==> src/rtl/hist_pkg.sv <==
// -----------------------------------------------------------------------------
// hist_pkg
// Shared definitions for the histogram datapath: table geometry and the
// encoding of the histogram RAM sequencer states. Also used by the top level
// and the histogram RAM instance so all of them agree on table size.
// -----------------------------------------------------------------------------
package hist_pkg;

    localparam int HIST_NBINS  = 256;
    localparam int HIST_BIN_W  = 32;
    localparam int HIST_ADDR_W = 8;

    // Explicit encodings keep the state values stable for legacy debug taps.
    typedef enum logic [2:0] {
        ST_IDLE    = 3'd0,
        ST_CLR     = 3'd1,
        ST_ACC_RD  = 3'd2,
        ST_ACC_WR  = 3'd3,
        ST_DMP_RD  = 3'd4,
        ST_DMP_CAP = 3'd5,
        ST_DMP_OUT = 3'd6
    } hist_state_e;

endpackage

==> src/rtl/hist_ram_sequencer.sv <==
// -----------------------------------------------------------------------------
// hist_ram_sequencer
// Owns the single-port histogram RAM and serializes three requesters onto it:
// pixel accumulation (read-modify-write increment), bulk clear and sequential
// readout (dump) toward the result writer.
//
// Ports
//   clk_i, rst_i          clock, asynchronous active-high reset
//   clear_i, dump_i       level requests, sampled only in IDLE
//   pix_valid_i/ready_o   pixel stream handshake, pix_data_i = bin index
//   out_valid_o/ready_i   dump stream handshake, out_bin_o / out_count_o
//   busy_o                high whenever the sequencer is not IDLE
//   done_o                one-cycle pulse after a clear or dump completes
//   ram_*                 RAM port; controls are Moore outputs of the state,
//                         ram_data_i is valid the cycle after a read
// -----------------------------------------------------------------------------
module hist_ram_sequencer
    import hist_pkg::*;
#(
    parameter int NBINS  = HIST_NBINS,
    parameter int ADDR_W = HIST_ADDR_W,
    parameter int BIN_W  = HIST_BIN_W
) (
    input  logic              clk_i,
    input  logic              rst_i,
    input  logic              clear_i,
    input  logic              dump_i,
    input  logic              pix_valid_i,
    input  logic [ADDR_W-1:0] pix_data_i,
    output logic              pix_ready_o,
    output logic              out_valid_o,
    output logic [ADDR_W-1:0] out_bin_o,
    output logic [BIN_W-1:0]  out_count_o,
    input  logic              out_ready_i,
    output logic              busy_o,
    output logic              done_o,
    output logic              ram_en_o,
    output logic              ram_we_o,
    output logic [ADDR_W-1:0] ram_addr_o,
    output logic [BIN_W-1:0]  ram_data_o,
    input  logic [BIN_W-1:0]  ram_data_i
);

    localparam logic [ADDR_W-1:0] LAST_IDX = ADDR_W'(NBINS - 1);
    localparam logic [BIN_W-1:0]  BIN_MAX  = {BIN_W{1'b1}};

    hist_state_e       state;
    logic [ADDR_W-1:0] idx;
    logic [ADDR_W-1:0] pix_q;
    logic [ADDR_W-1:0] out_bin_q;
    logic [BIN_W-1:0]  out_count_q;
    logic              done_q;

    always_ff @(posedge clk_i or posedge rst_i) begin
        if (rst_i) begin
            state       <= ST_IDLE;
            idx         <= '0;
            pix_q       <= '0;
            out_bin_q   <= '0;
            out_count_q <= '0;
            done_q      <= 1'b0;
        end else begin
            done_q <= 1'b0;
            case (state)
                ST_IDLE: begin
                    if (clear_i) begin
                        idx   <= '0;
                        state <= ST_CLR;
                    end else if (dump_i) begin
                        idx   <= '0;
                        state <= ST_DMP_RD;
                    end else if (pix_valid_i) begin
                        pix_q <= pix_data_i;
                        state <= ST_ACC_RD;
                    end
                end
                ST_CLR: begin
                    // idx wraps back to 0 after the last bin, ready for the next op.
                    idx <= idx + ADDR_W'(1);
                    if (idx == LAST_IDX) begin
                        done_q <= 1'b1;
                        state  <= ST_IDLE;
                    end
                end
                ST_ACC_RD:  state <= ST_ACC_WR;
                ST_ACC_WR:  state <= ST_IDLE;
                ST_DMP_RD:  state <= ST_DMP_CAP;
                ST_DMP_CAP: begin
                    out_count_q <= ram_data_i;
                    out_bin_q   <= idx;
                    state       <= ST_DMP_OUT;
                end
                ST_DMP_OUT: begin
                    if (out_ready_i) begin
                        if (idx == LAST_IDX) begin
                            idx    <= '0;
                            done_q <= 1'b1;
                            state  <= ST_IDLE;
                        end else begin
                            idx   <= idx + ADDR_W'(1);
                            state <= ST_DMP_RD;
                        end
                    end
                end
                default: state <= ST_IDLE;
            endcase
        end
    end

    // RAM port is a pure function of the current state. The write in ACC_WR
    // lands before the next pixel's read, so back-to-back same-bin pixels are safe.
    always_comb begin
        ram_en_o   = 1'b0;
        ram_we_o   = 1'b0;
        ram_addr_o = '0;
        ram_data_o = '0;
        case (state)
            ST_CLR: begin
                ram_en_o   = 1'b1;
                ram_we_o   = 1'b1;
                ram_addr_o = idx;
            end
            ST_ACC_RD: begin
                ram_en_o   = 1'b1;
                ram_addr_o = pix_q;
            end
            ST_ACC_WR: begin
                ram_en_o   = 1'b1;
                ram_we_o   = 1'b1;
                ram_addr_o = pix_q;
                ram_data_o = (ram_data_i == BIN_MAX) ? ram_data_i : ram_data_i + BIN_W'(1);
            end
            ST_DMP_RD: begin
                ram_en_o   = 1'b1;
                ram_addr_o = idx;
            end
            default: ;
        endcase
    end

    // Gated by rst_i so every output reads 0 while reset is held.
    assign pix_ready_o = (state == ST_IDLE) && !rst_i && !clear_i && !dump_i;
    assign busy_o      = (state != ST_IDLE);
    assign done_o      = done_q;
    assign out_valid_o = (state == ST_DMP_OUT);
    assign out_bin_o   = out_bin_q;
    assign out_count_o = out_count_q;

endmodule

==> config.mk <==
export PLATFORM = ihp-sg13g2
export DESIGN_NAME = hist_ram_sequencer
export DESIGN_NICKNAME = d
export VERILOG_FILES = /design/src/rtl/hist_pkg.sv /design/src/rtl/hist_ram_sequencer.sv
export SDC_FILE = /design/constraint.sdc
export NUM_CORES = 1
export LEC_CHECK = 0
export ABC_AREA = 0
export BUFFER_PORTS_ARGS = -buffer_cell sg13g2_buf_2
export CORE_UTILIZATION = 55
export CTS_CLUSTER_SIZE = 6
export DETAILED_ROUTE_END_ITERATION = 16
export PLACE_DENSITY_LB_ADDON = 0.1
export RECOVER_POWER = 25
export SETUP_SLACK_MARGIN = 0.1
export SLEW_MARGIN = 20
export SYNTH_ARGS = -nofsm -noshare
export SYNTH_HDL_FRONTEND = slang
export SYNTH_SLANG_ARGS = --single-unit
==> constraint.sdc <==
create_clock -name clk_i -period 1.9 [get_ports clk_i]
set_input_delay 0 -clock clk_i [delete_from_list [all_inputs] [get_ports clk_i]]
set_output_delay 0 -clock clk_i [all_outputs]
set_load 0.01 [all_outputs]
After elaboration in Yosys (flattened, before gate mapping)
Index checks and enable logic that the tools add are counted.
{"block": "totals", "ff_bits": 60, "wordCells": 58, "inputBits": 46, "out_inout_bits": 86}
{"block": "classes", "add_sub_neg": 2, "n_eq_ne": 12, "muxes": 20, "n_bitwise": 2, "n_reduce_logical": 16}
{"op": "32-bit 2-to-1 mux", "count": 2}
{"op": "32-bit by 1-bit adder with 32-bit output, second input constant", "count": 1}
{"op": "32-bit equality test, second input constant", "count": 1}
{"op": "8-bit 2-to-1 mux", "count": 4}
{"op": "8-bit one-hot mux with 3 select lines", "count": 1}
{"op": "3-bit 2-to-1 mux", "count": 6}
{"op": "3-bit one-hot mux with 6 select lines", "count": 1}
{"op": "8-bit one-hot mux with 2 select lines", "count": 1}
{"op": "3-bit equality test, second input constant", "count": 3}
{"op": "8-bit by 1-bit adder with 8-bit output, second input constant", "count": 1}
{"op": "8-bit equality test, second input constant", "count": 1}
{"op": "3-bit by 2-bit equality test with 1-bit output, second input constant", "count": 2}
{"op": "3-bit AND reduction", "count": 2}
{"op": "3-bit nonzero test", "count": 2}
{"op": "2-bit OR reduction", "count": 3}
{"op": "1-bit 2-to-1 mux", "count": 4}
{"op": "4-bit != test, second input constant", "count": 1}
{"op": "4-bit AND reduction", "count": 1}
{"op": "4-bit OR reduction", "count": 1}
{"op": "3-bit by 1-bit equality test with 1-bit output, second input constant", "count": 1}
{"op": "1-bit logical AND", "count": 3}
{"op": "1-bit logical NOT", "count": 3}
{"op": "3-bit logical NOT", "count": 1}
{"op": "3-bit != test, second input constant", "count": 1}
{"op": "other kinds (4)", "count": 5}

Logic depth before layout (Yosys ltp)
Gate-level depths: netlist of run 1.
{"block": "logic_depth", "ltp_word": 4, "depth_mapped": 7, "mapped_depth_nobuf": 5}

Worst setup path before layout of run 1
Ideal clock, no wire load.
{"block": "synth_path", "path_type": "register to register", "startpoint": "reg state[2]", "endpoint": "reg idx[5]", "setup_time_ns": 0.128, "setup_slack_ns": 0.761, "stages_incl_launch_ff": 8, "required_time_ns": 1.772, "t_arrival_ns": 1.011, "period_less_slack_ns": 1.139, "cell_sequence": "dfrbpq_1 -> buf_2 -> nor2b_1 -> and2_1 -> a21oi_2 -> or2_1 -> buf_2 -> o21ai_1"}
{"block": "synth_between", "elab_chain_cells": 3, "elab_cells_between_ends": 8, "classes_between": "eq/ne (4); mux (1); reduce/logical (3)"}
{"item": "from (decl)", "line_no": "hist_ram_sequencer.sv:47", "rtl": "hist_state_e state;"}
{"item": "from (signal assigned)", "line_no": "hist_ram_sequencer.sv:56", "rtl": "state <= ST_IDLE;"}
{"item": "from (signal assigned)", "line_no": "hist_ram_sequencer.sv:68", "rtl": "state <= ST_CLR;"}
{"item": "from (signal assigned)", "line_no": "hist_ram_sequencer.sv:71", "rtl": "state <= ST_DMP_RD;"}
{"item": "3-bit equality test (*)"}
{"item": "net out_valid_o", "line_no": "hist_ram_sequencer.sv:31", "rtl": "output logic out_valid_o,"}
{"item": "2-bit by 1-bit != test with 1-bit output (no source line) / 3-bit nonzero test (equally long branches)"}
{"item": "3-bit AND reduction (no source line)"}
{"item": "to (signal assigned)", "line_no": "hist_ram_sequencer.sv:79", "rtl": "idx <= idx + ADDR_W'(1);"}
{"item": "to (signal assigned)", "line_no": "hist_ram_sequencer.sv:100", "rtl": "idx <= idx + ADDR_W'(1);"}
{"item": "to (decl)", "line_no": "hist_ram_sequencer.sv:48", "rtl": "logic [ADDR_W-1:0] idx;"}
Mark *: on every way through the listed nets, which the timed path passes. The rest lies on a longest branch.
A chain may end at the register's enable or synchronous reset.

Worst setup path after layout of run 1
{"block": "layout_path", "startpoint": "in ram_data_i[3]", "endpoint": "out ram_data_o[30]"}
{"block": "layout_between", "elab_chain_cells": 3, "elab_cells_between_ends": 4, "classes_between": "add/sub (1); eq/ne (1); mux (2)"}
{"item": "from (decl)", "line_no": "hist_ram_sequencer.sv:41", "rtl": "input logic [BIN_W-1:0] ram_data_i"}
{"item": "32-bit by 1-bit adder with 32-bit output / 32-bit equality test (equally long branches)", "line_no": "hist_ram_sequencer.sv:131", "rtl": "ram_data_o = (ram_data_i == BIN_MAX) ? ram_data_i : ram_data_i + BIN_W'(1);"}
{"item": "32-bit 2-to-1 mux (*)", "line_no": "hist_ram_sequencer.sv:131"}
{"item": "32-bit 2-to-1 mux (*)", "line_no": "hist_ram_sequencer.sv:117", "rtl": "case (state)"}
{"item": "to (decl)", "line_no": "hist_ram_sequencer.sv:40", "rtl": "output logic [BIN_W-1:0] ram_data_o,"}
Every way passes the cells marked *; elsewhere a longest branch is shown, timed or not.

==> results of run 1 <==
[power groups by stage]
stage	Sequential [µW]	Clock [µW]	Combinational (µW)
after floorplan	2680	0	798
after global placement	2660	0	1430
after detailed placement	2670	0	1450
after CTS	2660	1010	1540
after global routing	2700	1060	1600
final	2650	987	1450
[cell type report]
type                       count  area [µm²]
clock inverter                 4        21.8
fill                         450        2240
timing repair buffer         216        2130
clock buffer                  17         392
multi-input combinational    255        2880
sequential                    60        2940
inverter                      23         125
[flip-flops by register name (all words and copies together), names as in the netlist]
| register | count |
|---|---|
| out_count_o | 32 |
| idx | 8 |
| out_bin_o | 8 |
| pix_q | 8 |
| state | 3 |
| done_o | 1 |
[cell usage in the layout, fill, tap and decap left out, types with 9 or more instances in the layout]
cell type and n:
buf_2 91, buf_1 81, dfrbpq_1 60, dlygate4sd3_1 44, mux2_1 41, a21oi_1 31
nand2_1 29, o21ai_1 28, inv_1 27, buf_8 16, nor2_1 13, xnor2_1 12
a22oi_1 11, and4_1 10, and2_1 9, nor3_1 9
[synth_stat cells (all sizes together), types with 6 or more instances]
cell / count
dfrbpq: 60
mux2: 41
a21oi: 32
nand2: 31
o21ai: 28
inv: 23
buf: 21
nor2: 14
xnor2: 12
a22oi: 11
and4: 10
nor3: 10
and2: 9
nand3: 8
nor2b: 8
nand4: 7
nand2b: 6
xor2: 6
[worst paths after layout]
| check | cells after the start | end |
|---|---|---|
| worst max-delay path | 9 | ram_data_o[30] |
| worst min-delay path | 4 | state[1] |
| worst max register to register | 6 | state[2] |
| worst min register to register | 2 | out_count_o[17] |
| max in group asynchronous | 5 | out_bin_o[7] |
| min in group asynchronous | 3 | out_count_o[30] |
[per-stage QoR]
stage	util [%]	worst slack [ps]	cell area [µm²]
floorplan	-	640	6120
global placement	68.7	530	7370
detailed placement	68.7	456	7370
CTS	79.3	144	8510
global route	79.1	106	8490
finish	79.1	218	8490
[routing by layer]
layer   track usage (%)  vias up
Metal1                -     1739
Metal2             26.7     1533
Metal3             14.7       85
Metal4            0.448        3
Metal5                0        -
[kinds of logic after synthesis]
| logic type | Yosys count |
|---|---|
| AND/OR/NAND/NOR | 116 |
| AO/OA/AOI/OAI | 80 |
| flip-flops | 60 |
| buffers and inverters | 44 |
| multiplexers | 41 |
| XOR/XNOR | 18 |
[timing repair]
item,4_1_cts,5_1_grt
endpoints found under the setup margin,0,17
hold buffers,44,0
hold endpoints to repair,47,0
resized for setup,0,3
setup buffers,0,7
[worst max-delay path: stages]
cell and delay [ps]:
dlygate4sd3_1 360, buf_2 90, and4_1 270, nand2_2 160, nor3_2 200, buf_1 180
nand4_1 130, a221oi_1 170, buf_2 120
==> flow_summary.toml, run 1 <==
[run_status]
status = "finished with violations"
violations = "max-fanout violations"

[die]
initial_core_util_pct = 57.1
tapCellCount = 0
fp.dieW_um = 141
fp-row-count = 27
dieArea_um2 = 19700
fp.coreArea_um2 = 10700
die_y_um = 141
ios = 132

[timing]
hold_viol = 0
tns_ps = 0
fmax_ghz = 0.594
drv_fanout = 1
worst_slew_pin_slew_ps = 436
post-route-min-period_ps = 1680
hold_slack_ps = 19.7
setup_viol = 0
slew_headroom_pct = 82.6
rsz0062_at_grt = "false"
drv_slew = 0
clock_skew_ps = 2.78
period_share_pct = 88.6

[logic_synthesis]
syn-cell-area_um2 = 6120
synth_comb_area_leader = "simple AND/OR/NAND/NOR gates"
yosysTopAreaCellShare_pct = 48.0
avgSynthCellArea_um2 = 17.1
yosysTopAreaCell = "dfrbpq_1"
yosysWarnings = 1
synth-xor-area-share_pct = 4.27
synthFlopType = "dfrbpq_1"
synth-seq-cells = 60
synthMuxAreaShare_pct = 12.1
synth_compound_area_share_pct = 12.9
ys_seq_area_share_pct = 48.0
syn-instance-count = 359
synth_simple_gate_area_share_pct = 17.6
netlist_top_cells_area = "dfrbpq_1 (48%), mux2_1 (12%), a21oi_1 (4.6%)"
synth_nets = 405
synth_cell_types = 32

[power]
power_uw = 5090
leakagePower_uw = 0.207
power_density_nw_per_um2 = 599
seq_power_share_pct = 52.1
intPower_uw = 3810
clkPwrFrac_pct = 19.4
peakVddDrop_v = 0.00975
switchingPower_uw = 1280
netSwitchingFraction_pct = 25.2
p_comb_share_pct = 28.5

[finish]
drive_gt1_share_pct = 19.7
area_growth_syn_to_layout_pct = 38.6
antenna_cells = 0
layout.cells.non_filler = 575
fin_nets = 619

[grt]
antenna_found_initial = 0
overflow = 0
grt_max_degree = 17
grtUsageTotal_pct = 10.1
grt_pass1_vias = 3437
grt_pass1_wl_um = 22600

[setup_path]
startpoint_type = "input pin"
reg2reg_from = "idx[2]"
required_ps = 1900
reg2reg_slack_ps = 370
critPathLaunch = "ram_data_i[3]"
path_max_fanout = 7
endpoint_kind = "output pin"
worst-setup-path-type = "input pin to output pin"
cp.arrival_ps = 1680

[detailed_routing]
drtIter0Drc = 286
wl_metal2_um = 8010
wl_per_cell_um = 25.4
dr_wl_metal3_um = 6130
antenna_left = 0
metal4_length_um = 462
vias = 3360
drc = 0
highest_layer = "Metal5"
viasPerCell = 5.84
wl_um = 14600
drtPass1Iterations = 4

[clock_network]
clock_path_buffers = 2
cts_tree = "done"
htree_levels = 4
clk_latency_ps = 320
path_clk_slew_ps = 30
root_buffer = "buf_4"
cts_buffers = 17
cts.sinks = 60

[place]
io_buffers = 131
dpl.cell_count = 503
gp_congestion = 0.513
hpwl_um = 11100

[hold_path]
holdCritStartpoint = "pix_valid_i"
hp-class = "input pin to flop"

[job]
maxCapViolCount = 0
(Power assumes the default switching activity.)
==> inputs of run 2 (changes only) <==
- RECOVER_POWER: 25 -> 50
==> flow_summary.toml, run 2 (synthesized netlist as in run 1, its figures left out) <==
[clock_network]
clock_path_buffers = 2
path_clk_slew_ps = 30
clk_latency_ps = 320
htree_levels = 4
root_buffer = "buf_4"
cts_tree = "done"
cts.sinks = 60
cts_buffers = 17

[setup_path]
worst-setup-path-type = "input pin to output pin"
path_max_fanout = 7
cp.arrival_ps = 1680
required_ps = 1900
startpoint_type = "input pin"
endpoint_kind = "output pin"

[power]
peakVddDrop_v = 0.00975
power_uw = 5090
power_density_nw_per_um2 = 599
leakagePower_uw = 0.208

[finish]
antenna_cells = 0
seq_area_um2 = 2940
n_fill_cell = 449
layout_commonest_cell = "buf_2"
final_cell_mix = "buf_2 (90), buf_1 (82), dfrbpq_1 (60)"
multi_input_area_um2 = 2880
fin_nets = 619
area_growth_syn_to_layout_pct = 38.6
largest_reg_flops = 32
drive_gt1_share_pct = 19.5

[timing]
tns_ps = 0
hold_viol = 0
setup_viol = 0
drv_fanout = 1
clock_skew_ps = 2.77
rsz0062_at_grt = "false"
slew_headroom_pct = 82.6
fmax_ghz = 0.594
period_share_pct = 88.6
worst_slew_pin_slew_ps = 436
post-route-min-period_ps = 1680
fin_ws_ps = 218
drv_slew = 0

[detailed_routing]
metal4_length_um = 451
drc = 0
wl_per_cell_um = 25.4
antenna_left = 0
viasPerCell = 5.84
vias = 3357
wl_metal2_um = 8020
drtPass1Iterations = 4
drtIter0Drc = 285
wl_um = 14600
dr_wl_metal3_um = 6130

[grt]
grt_max_degree = 17
antenna_found_initial = 0
grt_pass1_wl_um = 22600
grt_pass1_vias = 3437
grtUsageTotal_pct = 10.1
overflow = 0

[run_status]
violations = "max-fanout violations"
status = "finished with violations"

[place]
io_buffers = 131
dp_slack_ps = 456
hpwl_um = 11100
gp_congestion = 0.513

[die]
fp-row-count = 27
fp.coreArea_um2 = 10700
fp.dieW_um = 141
die_y_um = 141
initial_core_util_pct = 57.1
dieArea_um2 = 19700
ios = 132
tapCellCount = 0

[job]
maxCapViolCount = 0

[hold_path]
hp-class = "input pin to flop"
## run 2: repair_timing
item                                    CTS  global route
setup buffers                             0             7
hold buffers                             44             0
endpoints found under the setup margin    0            17
gates resized for setup                   0             3
hold endpoints to repair                 47             0
## run 2: worst max-delay path, cell delays in order
cell and delay (ps):
dlygate4sd3_1 360, buf_2 90, and4_1 270, nand2_2 160
nor3_2 200, buf_1 180, nand4_1 130, a221oi_1 170
buf_2 120
## run 2: cell type report
| type | instances | area share (%) |
|---|---|---|
| inverter | 23 | 1.48 |
| sequential | 60 | 34.6 |
| clock buffer | 17 | 4.62 |
| multi-input combinational | 255 | 33.9 |
| clock inverter | 4 | 0.257 |
| timing repair buffer | 216 | 25.1 |
## run 2: final timing paths
| kind | from | endpoint | slack [ps] | depth (start not counted) |
|---|---|---|---|---|
| min reg2reg | out_count_o[17] | out_count_o[17] | 280 | 2 |
| max reg2reg | idx[2] | state[2] | 360 | 6 |
| max in group asynchronous | rst_i | out_bin_o[7] | 1010 | 5 |
| min in group asynchronous | rst_i | out_count_o[30] | 390 | 3 |
| max | ram_data_i[3] | ram_data_o[30] | 220 | 9 |
| min | pix_valid_i | state[1] | 20 | 4 |
## run 2: stage by stage
stage	instance area [µm²]	std cells	utilization, %	hold WS (ps)
6_report	8490	575	79.1	19.2
5_1_grt	8490	575	79.1	11.9
4_1_cts	8510	568	79.3	4.81
3_5_place_dp	7370	503	68.7	177
3_3_place_gp	7370	503	68.7	173
2_1_floorplan	6120	359	-	41.0
## run 2: per-layer routing
| metal | part of all wire [%] | up-vias | GRT usage [%] |
|---|---|---|---|
| Metal5 | 0.027 | - | 0 |
| Metal4 | 3.1 | 3 | 0.448 |
| Metal3 | 42 | 83 | 14.7 |
| Metal2 | 55 | 1532 | 26.7 |
| Metal1 | - | 1739 | - |
## run 2: where the power goes
group	total [µW]	internal, µW	switching, µW
combinational	1450	723	727
sequential	2650	2440	206
clock	987	638	349
